<file path="src/rtl/approx_booth_mac_pipe_if.sv">
// Operand-beat and burst-result handshake bundle for the approximate Booth MAC.
// The master drives beats and out_ready. The slave (the MAC) drives in_ready and results.
interface approx_booth_mac_pipe_if #(
    parameter int W     = 12,
    parameter int ACC_W = 24,
    parameter int LVL_W = 2
);
    logic                    in_valid;
    logic                    in_ready;
    logic signed [W-1:0]     in_a;
    logic signed [W-1:0]     in_b;
    logic [LVL_W-1:0]        in_lvl;
    logic                    in_last;
    logic                    out_valid;
    logic                    out_ready;
    logic signed [ACC_W-1:0] out_sum;
    logic                    out_ovf;

    modport master (
        output in_valid, in_a, in_b, in_lvl, in_last, out_ready,
        input  in_ready, out_valid, out_sum, out_ovf
    );

    modport slave (
        input  in_valid, in_a, in_b, in_lvl, in_last, out_ready,
        output in_ready, out_valid, out_sum, out_ovf
    );
endinterface

</file>
<file path="src/rtl/approx_booth_mac_pipe.sv">
// Pipelined radix-4 Booth MAC with per-beat column truncation, rounding and a saturating burst sum.
// Stages: input capture, Booth partial products, reduction plus rounding, then accumulate/saturate.
module approx_booth_pp #(
    parameter int W  = 12,
    parameter int PW = 25,
    parameter int J  = 0,
    parameter int KW = 3
) (
    input  logic signed [W-1:0]  a,
    input  logic [2:0]           trip,
    input  logic [KW-1:0]        k,
    output logic signed [PW-1:0] pp
);
    logic signed [PW-1:0] ax;
    logic signed [PW-1:0] m;

    always_comb begin
        ax = PW'(a);
        case (trip)
            3'b001, 3'b010: m = ax;
            3'b011:         m = ax <<< 1;
            3'b100:         m = -(ax <<< 1);
            3'b101, 3'b110: m = -ax;
            default:        m = '0;
        endcase
        // Clearing the low k columns of a two's-complement value is a floor to 2^k.
        pp = (m <<< (2 * J)) & ({PW{1'b1}} << k);
    end
endmodule

module approx_booth_mac_pipe #(
    parameter int W     = 12,
    parameter int ACC_W = 24,
    parameter int LVL_W = 2
) (
    input logic                    clk,
    input logic                    rst_n,
    approx_booth_mac_pipe_if.slave bus
);
    localparam int NPP    = W / 2;
    localparam int PW     = 2 * W + 1;
    localparam int KW     = LVL_W + 1;
    localparam int STAGES = 2;

    typedef struct packed {
        logic [W-1:0]     a;
        logic [W-1:0]     b;
        logic [LVL_W-1:0] lvl;
    } beat_t;

    logic                    adv;
    logic [STAGES:0]         vld_pipe;
    logic [STAGES:0]         last_pipe;
    beat_t                   s0;
    logic [W:0]              bext;
    logic [KW-1:0]           s0_k;
    logic [KW-1:0]           s1_k;
    logic [NPP-1:0][PW-1:0]  pp_c;
    logic [NPP-1:0][PW-1:0]  s1_pp;
    logic signed [PW-1:0]    sum_c;
    logic signed [PW-1:0]    s2_prod;
    logic signed [ACC_W:0]   base;
    logic signed [ACC_W:0]   accx;
    logic signed [ACC_W-1:0] acc;
    logic signed [ACC_W-1:0] acc_c;
    logic                    ovf;
    logic                    ovf_c;
    logic                    first;
    logic                    hi;
    logic                    lo;

    // Global stall: nothing moves while a result waits on downstream.
    assign adv          = !(bus.out_valid && !bus.out_ready);
    assign bus.in_ready = adv;

    assign bext = {s0.b, 1'b0};
    assign s0_k = {s0.lvl, 1'b0};

    for (genvar j = 0; j < NPP; j++) begin : g_pp
        approx_booth_pp #(.W(W), .PW(PW), .J(j), .KW(KW)) u_pp (
            .a    (s0.a),
            .trip (bext[2*j+2 : 2*j]),
            .k    (s0_k),
            .pp   (pp_c[j])
        );
    end

    always_comb begin
        sum_c = (s1_k == '0) ? '0 : (PW'(1) << (s1_k - 1'b1));
        for (int j = 0; j < NPP; j++) begin
            sum_c = sum_c + s1_pp[j];
        end
    end

    // Both operands fit ACC_W bits, so one extra bit exposes any overflow.
    always_comb begin
        base  = first ? '0 : (ACC_W+1)'(acc);
        accx  = base + (ACC_W+1)'(s2_prod);
        hi    = !accx[ACC_W] && accx[ACC_W-1];
        lo    = accx[ACC_W] && !accx[ACC_W-1];
        acc_c = hi ? {1'b0, {(ACC_W-1){1'b1}}} :
                lo ? {1'b1, {(ACC_W-1){1'b0}}} : accx[ACC_W-1:0];
        ovf_c = (!first && ovf) || hi || lo;
    end

    always_ff @(posedge clk or negedge rst_n) begin
        if (!rst_n) begin
            vld_pipe  <= '0;
            last_pipe <= '0;
            s0        <= '0;
            s1_pp     <= '0;
            s1_k      <= '0;
            s2_prod   <= '0;
        end else if (adv) begin
            vld_pipe  <= {vld_pipe[STAGES-1:0], bus.in_valid};
            last_pipe <= {last_pipe[STAGES-1:0], bus.in_valid && bus.in_last};
            if (bus.in_valid) s0 <= {bus.in_a, bus.in_b, bus.in_lvl};
            if (vld_pipe[0]) begin
                s1_pp <= pp_c;
                s1_k  <= s0_k;
            end
            if (vld_pipe[1]) s2_prod <= sum_c;
        end
    end

    // first marks that the next beat reaching the accumulator opens a new burst.
    always_ff @(posedge clk or negedge rst_n) begin
        if (!rst_n) begin
            acc           <= '0;
            ovf           <= 1'b0;
            first         <= 1'b1;
            bus.out_valid <= 1'b0;
            bus.out_sum   <= '0;
            bus.out_ovf   <= 1'b0;
        end else if (adv) begin
            bus.out_valid <= vld_pipe[STAGES] && last_pipe[STAGES];
            if (vld_pipe[STAGES]) begin
                acc   <= acc_c;
                ovf   <= ovf_c;
                first <= last_pipe[STAGES];
                if (last_pipe[STAGES]) begin
                    bus.out_sum <= acc_c;
                    bus.out_ovf <= ovf_c;
                end
            end
        end
    end
endmodule

</file>
<file path="src/flat_wrapper.sv">
// flat-port wrapper written by rule: the top's interface ports become plain ports
module approx_booth_mac_pipe_flat 
#(
    parameter int W     = 12,
    parameter int ACC_W = 24,
    parameter int LVL_W = 2
)
  (clk, rst_n, bus_in_valid, bus_in_a, bus_in_b, bus_in_lvl, bus_in_last, bus_out_ready, bus_in_ready, bus_out_valid, bus_out_sum, bus_out_ovf);
  approx_booth_mac_pipe_if #(.W(W), .ACC_W(ACC_W), .LVL_W(LVL_W)) bus_i ();
  input logic clk;
  input logic rst_n;
  input wire logic [$bits(bus_i.in_valid)-1:0] bus_in_valid;
  input wire logic [$bits(bus_i.in_a)-1:0] bus_in_a;
  input wire logic [$bits(bus_i.in_b)-1:0] bus_in_b;
  input wire logic [$bits(bus_i.in_lvl)-1:0] bus_in_lvl;
  input wire logic [$bits(bus_i.in_last)-1:0] bus_in_last;
  input wire logic [$bits(bus_i.out_ready)-1:0] bus_out_ready;
  output wire logic [$bits(bus_i.in_ready)-1:0] bus_in_ready;
  output wire logic [$bits(bus_i.out_valid)-1:0] bus_out_valid;
  output wire logic [$bits(bus_i.out_sum)-1:0] bus_out_sum;
  output wire logic [$bits(bus_i.out_ovf)-1:0] bus_out_ovf;
  assign bus_i.in_valid = bus_in_valid;
  assign bus_i.in_a = bus_in_a;
  assign bus_i.in_b = bus_in_b;
  assign bus_i.in_lvl = bus_in_lvl;
  assign bus_i.in_last = bus_in_last;
  assign bus_i.out_ready = bus_out_ready;
  assign bus_in_ready = bus_i.in_ready;
  assign bus_out_valid = bus_i.out_valid;
  assign bus_out_sum = bus_i.out_sum;
  assign bus_out_ovf = bus_i.out_ovf;
  approx_booth_mac_pipe #(.W(W), .ACC_W(ACC_W), .LVL_W(LVL_W)) u_core (.clk(clk), .rst_n(rst_n), .bus(bus_i));
endmodule
</file>
<file path="config.mk">
export PLATFORM = ihp-sg13g2
export DESIGN_NAME = approx_booth_mac_pipe_flat
export DESIGN_NICKNAME = d
export VERILOG_FILES = /design/src/rtl/approx_booth_mac_pipe_if.sv /design/src/rtl/approx_booth_mac_pipe.sv /design/src/flat_wrapper.sv
export SDC_FILE = /design/constraint.sdc
export NUM_CORES = 1
export LEC_CHECK = 0
export BUFFER_PORTS_ARGS = -buffer_cell sg13g2_buf_2
export CAP_MARGIN = 20
export CORE_ASPECT_RATIO = 1.25
export CORE_UTILIZATION = 45
export DETAILED_ROUTE_END_ITERATION = 8
export GPL_ROUTABILITY_DRIVEN = 1
export SYNTH_ARGS = -nofsm -noshare
export SYNTH_HDL_FRONTEND = slang
export SYNTH_SLANG_ARGS = --single-unit
</file>
<file path="constraint.sdc">
create_clock -name clk -period 2.48 [get_ports clk]
set_input_delay 0.372 -clock clk [delete_from_list [all_inputs] [get_ports clk]]
set_output_delay 0.372 -clock clk [all_outputs]
set_load 0.005 [all_outputs]
</file>
Yosys cells after proc, flatten, opt, wreduce, memory -nomap -nowiden:

Cells that the tools add are included.

* bits in registers: 261
* output and inout bits: 27

* eq/ne operators: 33
* mux-type cells: 10
* bitwise logic cells: 7
* shifts and indexed selects: 2
* add/sub/neg operators: 10
* reduce and logical (&&, ||, !) cells: 29

Operators with widths (count)
* $add A25 B25 Y25: 7
* $and A25 B25 Y25: 6
* $pmux W23 S4: 1
* $pmux W21 S4: 1
* $pmux W19 S4: 1
* $pmux W25 S3: 1
* $pmux W17 S4: 1
* $pmux W15 S4: 1
* $mux W25: 2
* $mux W24: 2
* $eq A3 B3 Y1 const B: 15
* $eq A3 B2 Y1 const B: 10
* $neg A12 Y25: 1
* $neg A13 Y25: 1
* $shl A1 B3 Y25 const A: 1
* $shl A25 B3 Y25 const A: 1
* $reduce_or A2 Y1: 10
* $eq A3 B1 Y1 const B: 5
* $reduce_and A2 Y1: 4
* $logic_and A1 B1 Y1: 6
* $logic_not A1 Y1: 5
* $eq A2 B2 Y1 const B: 2
* $logic_not A3 Y1: 1
* $reduce_and A3 Y1: 1
* other kinds (4): 5

Depth between registers and ports, before layout:

Gate-level depths: netlist of run 1.

* depth after elaboration: 9
* gate-level depth with buffers: 24
* depth with buffers taken out: 16

Hierarchy:

From an unflattened synthesis of run 1, not the netlist that was laid out.

* cell total of the unflattened synthesis: 3264
* area total of the unflattened synthesis: 43114.7 um2

By module, submodules not included
* approx_booth_mac_pipe: sequential area each 12786.1 um2, times used 1, cells each 2260, area an instance 33235.4 um2
* approx_booth_pp at u_core.g_pp[0].u_pp: sequential area each 0.0 um2, times used 1, cells each 176, area an instance 1745.2 um2
* approx_booth_pp at u_core.g_pp[1].u_pp: sequential area each 0.0 um2, times used 1, cells each 179, area an instance 1719.8 um2
* approx_booth_pp at u_core.g_pp[5].u_pp: sequential area each 0.0 um2, times used 1, cells each 165, area an instance 1703.5 um2
* approx_booth_pp at u_core.g_pp[2].u_pp: sequential area each 0.0 um2, times used 1, cells each 172, area an instance 1648.8 um2
* approx_booth_pp at u_core.g_pp[3].u_pp: sequential area each 0.0 um2, times used 1, cells each 162, area an instance 1561.9 um2
* approx_booth_pp at u_core.g_pp[4].u_pp: sequential area each 0.0 um2, times used 1, cells each 150, area an instance 1500.1 um2

Worst setup path before layout of run 1:

Ideal clock, no wire load.

* kind: register to register
* start: reg u_core.s1_pp[31] in the netlist's numbering
* end: reg u_core.s2_prod[23]
* clock period less this slack: 2.712 ns
* required time: 2.353 ns
* path buffers: 5
* arrival time: 2.585 ns
* cell stages (with the launch flop): 22
* setup slack: -0.232 ns
* cells stage by stage: dfrbpq_1 xnor2_1 xnor2_1 mux2_1 nand3_1 and3_1 buf_2 nand2_1 o21ai_1 buf_4 o21ai_1 a221oi_1 buf_4 o21ai_1 buf_4 a221oi_1 a21oi_2 a221oi_1 buf_2 and4_1 or3_1 nand3_1

* word-level cells in the longest chain between the ends: 5

Ends and longest elaborated chain
* start, declared: RTL line approx_booth_mac_pipe.sv:59 `logic [NPP-1:0][PW-1:0] s1_pp;`
* start signal, assigned: RTL line approx_booth_mac_pipe.sv:119 `s1_pp <= pp_c;`
* $add A25 B25 Y25 (5 in a row): RTL line approx_booth_mac_pipe.sv:91 `sum_c = sum_c + s1_pp[j];`
* end signal, assigned: RTL line approx_booth_mac_pipe.sv:122 `if (vld_pipe[1]) s2_prod <= sum_c;`
* end, declared: RTL line approx_booth_mac_pipe.sv:61 `logic signed [PW-1:0] s2_prod;`

No other way between the ends.
A chain may end at the register's enable or synchronous reset.

==> out/summary.txt, run 1 <==
Fmax: 0.325 GHz
Startpoint types: flip-flop
Commonest non-fill, non-tap cells in the layout: 633 x buf_1, 326 x nand2_1, 325 x o21ai_1
Core box area: 70100 um^2
1st-pass router iterations: 5
Post-DP HPWL: 56800 um
Number of nets in the layout: 3058
Vias per inst: 6.41
CP required: 2.63 ns
Total CTS buffers: 49
Layout cell share with drive strength beyond 1: 8.98%
RSZ-0062 raised after global routing: true
Min Clock Period, post-route: 3.08 ns
Final WS setup: -0.600 ns
Iter 0 DRT Violations: 1767
Final WL: 73100 um
Violated checks: max-fanout violations, negative setup slack
Number of global-route vias before repair: 18300
CP peak stage delay: 0.19 ns
Commonest non-fill, non-tap cell in the layout: buf_1
Die width: 273 um
DR DRC count: 0
GP Congestion: 0.531
Final Max Tran Viols: 0
Average wire per standard cell: 24.2 um
Tot GR Track Use: 10.2%
Initial Utilization: 45.5%
Metal2 WL: 38200 um
Cell count after synthesis: 2543
Routed wl Metal3: 28300 um
# Taps: 0
Via count: 19400
Cell family with most CP delay: buffers and inverters
Post-Layout Cell Count: 3028
Ant diodes: 0
FF+latch count, synth: 195
First-pass GRT wire length: 115000 um
Die area: 90800 um^2
FILL cells: 4017
CP Capture Type: flip-flop
Final number of hold-violating endpoints: 0
CP bufs+invs: 37
CP max stage cell: dfrbpq_2
CTS tree: built
Sequential share of the synthesized area: 30.0%
Total gr overflow: 0
Synth Cell Area: 31900 um^2
CP arrival: 3.23 ns
Worst skew pair latency: 0.31 ns
Worst-path fanout max: 3
Synthesized net count: 2574
Critical path's most frequent cell: buf_1
Max H-tree Level: 5
Metal4 Routed Length: 6500 um
Area Overhead vs Synth: 19.4%
Antenna Violating Nets Remaining: 0
Worst-margin pin slew: 0.516 ns
Synth warn: 1
Clock buffer depth: 3
Io pins: 58
Synth Area per Inst: 12.5 um^2
Fraction of the cycle the final worst path needs: 124%
Max-fanout violation count: 1
Slew headroom: 79.4%
Hold/Removal Path Class: in2reg
Rows: 78
Die height: 333 um
Largest net degree at the start of global routing: 17
Worst Setup Path Type: reg2reg
Root buf cell: buf_16
Fin Setup TNS: -15.35 ns
Status: complete, but fails checks
IO buf count: 57
Clock skew: 0.0186 ns
Max-cap violations: 0
Initial antenna violation count: 0
Final Setup Violations: 57
Clock transition at path regs: 0.02 ns
Num Clock Sinks: 195
Cell variety after synth: 35
Inst Count DP: 2848
per-stage QoR:
stage               hold WS [ns]  util (%)  setup WS (ns)  area (um^2)
floorplan                  0.263         -         -0.195        31900
global placement           0.271      48.8         -0.551        34200
detailed placement         0.275      48.8         -0.665        34200
CTS                        0.209      53.4         -0.333        37400
global route               0.181      54.3         -0.786        38100
finish                     0.250      54.3         -0.600        38100
metal layers:
layer	vias to the layer above	share of wire, %	global-route usage, %
Metal2	8675	52	26.6
Metal5	-	0.14	0
Metal4	15	8.9	0.949
Metal3	933	39	14.5
Metal1	9779	-	-
cells by family (layout without fill, tap and decap cells):
family / after synthesis / in the layout / share of synthesized area, %
AOI/OAI and AO/OA: 720 / 720 / 22.9
DFF: 195 / 195 / 30.0
muxes: 67 / 67 / 3.82
buffers and inverters: 451 / 936 / 10.3
xor gates and xnor gates: 194 / 194 / 8.84
and+or+nand+nor: 916 / 916 / 24.1
cells in the mapped netlist (all sizes together):
library cell  number  share of area [%]
a221oi            71                3.2
nor2             184                4.2
or2               35                1.0
xnor2            147                6.7
a21oi            178                5.1
and3              12               0.48
nand4             29               0.99
nor4              27               0.96
nand2            336                7.7
nor3              57                1.6
dfrbpq           195                 30
nand3             87                2.5
or4                3               0.14
and2              39                1.1
or3               12               0.48
inv              105                1.8
and4               5               0.23
nand3b            17               0.68
nand2b            43                1.2
a21o              53                2.1
a22oi             93                3.2
mux2              67                3.8
nor2b             30               0.87
o21ai            325                9.3
xor2              47                2.1
buf              346                8.6
flip-flops by register name, summed over array words and instances (netlist names):
signal and count:
u_core.bext 12, u_core.s1_pp 84, u_core.last_pipe 3, u_core.vld_pipe 3, u_core.bus.out_sum 24, u_core.acc 24
u_core.first 1, u_core.s1_k 2, u_core.bus.out_valid 1, u_core.s2_prod 25, u_core.s0 14, u_core.bus.out_ovf 1
u_core.ovf 1
worst register-to-register path: cells and delay by family (launching register included):
| kind | cells | stage delay (ns) |
|---|---|---|
| flops | 1 | 0.19 |
| compound gates | 1 | 0.05 |
| buf+inv | 37 | 2.65 |
| simple gates | 1 | 0.05 |
final timing paths:
kind / startpoint / to / slack, ns / cells past startpoint
worst min-delay path: bus_in_last / u_core.last_pipe[0] / 0.25 / 3
max in group asynchronous: rst_n / u_core.acc[5] / 1.36 / 5
min in group asynchronous: rst_n / u_core.s1_pp[56] / 0.35 / 1
worst max-delay path: u_core.s1_pp[10] / u_core.s1_pp[10] / -0.60 / 39
worst max register to register: u_core.s1_pp[10] / u_core.s1_pp[10] / -0.60 / 39
worst min register to register: u_core.bus.out_sum[3] / u_core.bus.out_sum[3] / 0.28 / 2
repair_timing:
action | 4_1_cts | 5_1_grt
hold buffers | 0 | 0
resized for setup | 59 | 66
pin swaps | 72 | 84
setup buffers | 89 | 68
setup endpoints to repair | 56 | 66
layout make-up:
cell class	count	area (um^2)	area share [%]
multi-input combinational	1897	19300	50.8
sequential	195	9570	25.2
timing repair buffer	779	6350	16.7
clock buffer	49	2220	5.84
inverter	105	572	1.50
clock inverter	3	16.3	0.0429
Power of run 1 is left out: the tool's default activity adds up to more than one toggle a clock period on the data nets, which glitch-free logic cannot reach.
==> inputs of run 2 (changes only) <==
Clock period 2.48 ns to 4 ns, I/O delays scaled along.
==> out/summary.txt, run 2 (same netlist as run 1, synthesis figures left out) <==
CP max stage cell: nor4_1
Top reg by flops: u_core.s1_pp
R2R cell count: 16 (-59%)
Startpoint types: flip-flop
# Post-CTS Setup Buffers: 0 (-100%)
Core box area: 70100 um^2 (unchanged)
Initial antenna violation count: 0 (unchanged)
Worst Setup Path Type: reg2reg
Die area: 90800 um^2 (unchanged)
Root buf cell: buf_16
Io pins: 58 (unchanged)
Antenna Violating Nets Remaining: 0 (unchanged)
Number of nets in the layout: 2558 (-16%)
Num Clock Sinks: 195 (unchanged)
Iter 0 DRT Violations: 1431 (-19%)
CP Capture Type: flip-flop
CP required: 4.18 ns (+1.55 ns)
CP peak stage delay: 0.49 ns (+0.30 ns)
Largest net degree at the start of global routing: 17 (unchanged)
Clock transition at path regs: 0.02 ns (about the same)
Post-DP HPWL: 53200 um (-6.4%)
Critical path's most frequent cell: xor2_1
Fin Setup TNS: 0 ns (+15.35 ns)
Fraction of the cycle the final worst path needs: 91.7% (-32 points)
Commonest non-fill, non-tap cells in the layout: 335 x nand2_1, 325 x o21ai_1, 218 x buf_1
CP Cell Sequence: xnor2_1 -> xor2_1 -> xor2_1 -> and4_1 -> nor4_1 -> nor4_1 -> xor2_1 -> a21oi_1 -> a21oi_2 -> o21ai_1 -> nand4_1 -> a221oi_1 -> a21o_2 -> nand4_1 -> or3_1 -> nand3_1
Min-delay src: u_core.bus.out_sum[9]
Tot GR Track Use: 9.40% (-0.85 points)
FF-to-FF setup slack: 0.33 ns (+0.93 ns)
Vias per inst: 6.93 (+8.1%)
# Taps: 0 (unchanged)
Post-CTS sizing: 0 (-100%)
Rows: 78 (unchanged)
Area Overhead vs Synth: 5.18%
Hold/Removal Path Class: reg2reg
Multi-input gate area: 19000 um^2 (-1.6%)
Register area: 9550 um^2 (-0.19%)
Total CTS buffers: 49 (unchanged)
1st-pass router iterations: 5 (unchanged)
Commonest non-fill, non-tap cell in the layout: nand2_1
Worst reg2reg endpoint: u_core.s2_prod[21]
CP arrival: 3.84 ns (+0.61 ns)
Metal2 WL: 33100 um (-14%)
CP bufs+invs: 0 (-100%)
Max H-tree Level: 5 (unchanged)
Final Max Tran Viols: 0 (unchanged)
Hold_buf cts: 0 (unchanged)
First-pass GRT wire length: 105000 um (-8.8%)
Final WL: 66300 um (-9.4%)
WHS Path Cells: 2 (-1)
Via count: 17500 (-9.8%)
DR DRC count: 0 (unchanged)
Hold Path End: u_core.bus.out_sum[9]
Metal4 Routed Length: 5660 um (-13%)
Min Clock Period, post-route: 3.67 ns (+0.589 ns)
Clock skew: 0.0105 ns (-0.00810 ns)
Layout cell share with drive strength beyond 1: 4.67% (-4.3 points)
Worst skew pair latency: 0.30 ns (about the same)
Ant diodes: 0 (unchanged)
Max FFs per register: 84 (unchanged)
Clock buffer depth: 3 (unchanged)
Cell family with most CP delay: simple AND/OR/NAND/NOR gates
Violated checks: max-fanout violations
FILL cells: 4245 (+5.7%)
Slew headroom: 77.7% (-1.7 points)
Regs by FF count: u_core.s1_pp (84), u_core.s2_prod (25)
CTS tree: built
Number of global-route vias before repair: 16400 (-10%)
Fmax: 0.273 GHz (-16%)
Total gr overflow: 0 (unchanged)
Final Setup Violations: 0 (-100%)
Status: complete, but fails checks
Die height: 333 um (unchanged)
Final number of hold-violating endpoints: 0 (unchanged)
Max-fanout violation count: 1 (unchanged)
Initial Utilization: 45.5% (unchanged)
IO buf count: 57 (unchanged)
Average wire per standard cell: 26.2 um (+8.6%)
RSZ-0062 raised after global routing: false
GP Congestion: 0.530 (-0.28%)
Max-cap violations: 0 (unchanged)
Die width: 273 um (unchanged)
Reg2Reg Launch Point: u_core.s1_pp[36]
Worst-margin pin slew: 0.560 ns (+0.0437 ns)
Routed wl Metal3: 27500 um (-2.8%)
Worst-path fanout max: 8 (+5)
[run 2: cell types whose count changed in the layout (fill, tap and decap cells not counted), moves of 18 or more]
cell	before	now
buf_8	18	0
a21oi_2	26	4
buf_2	120	61
a21oi_1	152	174
buf_1	633	218
[run 2: worst max path at each step]
| stage | from | endpoint | slack, ns | cells past startpoint |
|---|---|---|---|---|
| 3_3_place_gp | u_core.s1_pp[36] | u_core.s2_prod[21] | 0.46 | 16 |
| 5_1_grt | u_core.s1_pp[86] | u_core.s2_prod[21] | 0.007 | 16 |
| 6_report | u_core.s1_pp[36] | u_core.s2_prod[21] | 0.33 | 16 |
| 4_1_cts | u_core.s1_pp[86] | u_core.s2_prod[21] | 0.38 | 16 |
| 2_1_floorplan | u_core.s1_pp[31] | u_core.s2_prod[23] | 1.29 | 21 |
| 3_5_place_dp | u_core.s1_pp[86] | u_core.s2_prod[21] | 0.38 | 16 |
[run 2: through the flow]
step / std cells / hold WS, ns / setup WS (ns) / cell area, um^2 / utilization (%)
5_1_grt: 2528 / 0.293 / 0.00667 / 33500 / 47.8
3_5_place_dp: 2476 / 0.275 / 0.377 / 31300 / 44.6
3_3_place_gp: 2476 / 0.273 / 0.464 / 31300 / 44.6
4_1_cts: 2528 / 0.282 / 0.375 / 33500 / 47.8
2_1_floorplan: 2543 / 0.263 / 1.29 / 31900 / -
6_report: 2528 / 0.277 / 0.332 / 33500 / 47.8
[run 2: worst min-delay path, delay by kind of cell, from the launching register on]
family	cells	cell delay, ns
DFF	1	0.17
AOI/OAI and AO/OA	1	0.04
and+or+nand+nor	1	0.03
[run 2: area by class of cell]
type	instances	area share [%]
sequential	195	28.5
multi-input combinational	1897	56.7
clock buffer	49	6.63
clock inverter	3	0.0487
timing repair buffer	279	6.37
inverter	105	1.71
[run 2: routing by layer]
metal	GRT usage (%)	part of all wire, %
Metal5	0	0.078
Metal4	0.811	8.5
Metal3	13.9	41
Metal2	23.8	50
Power of run 2 is left out for the same reason.
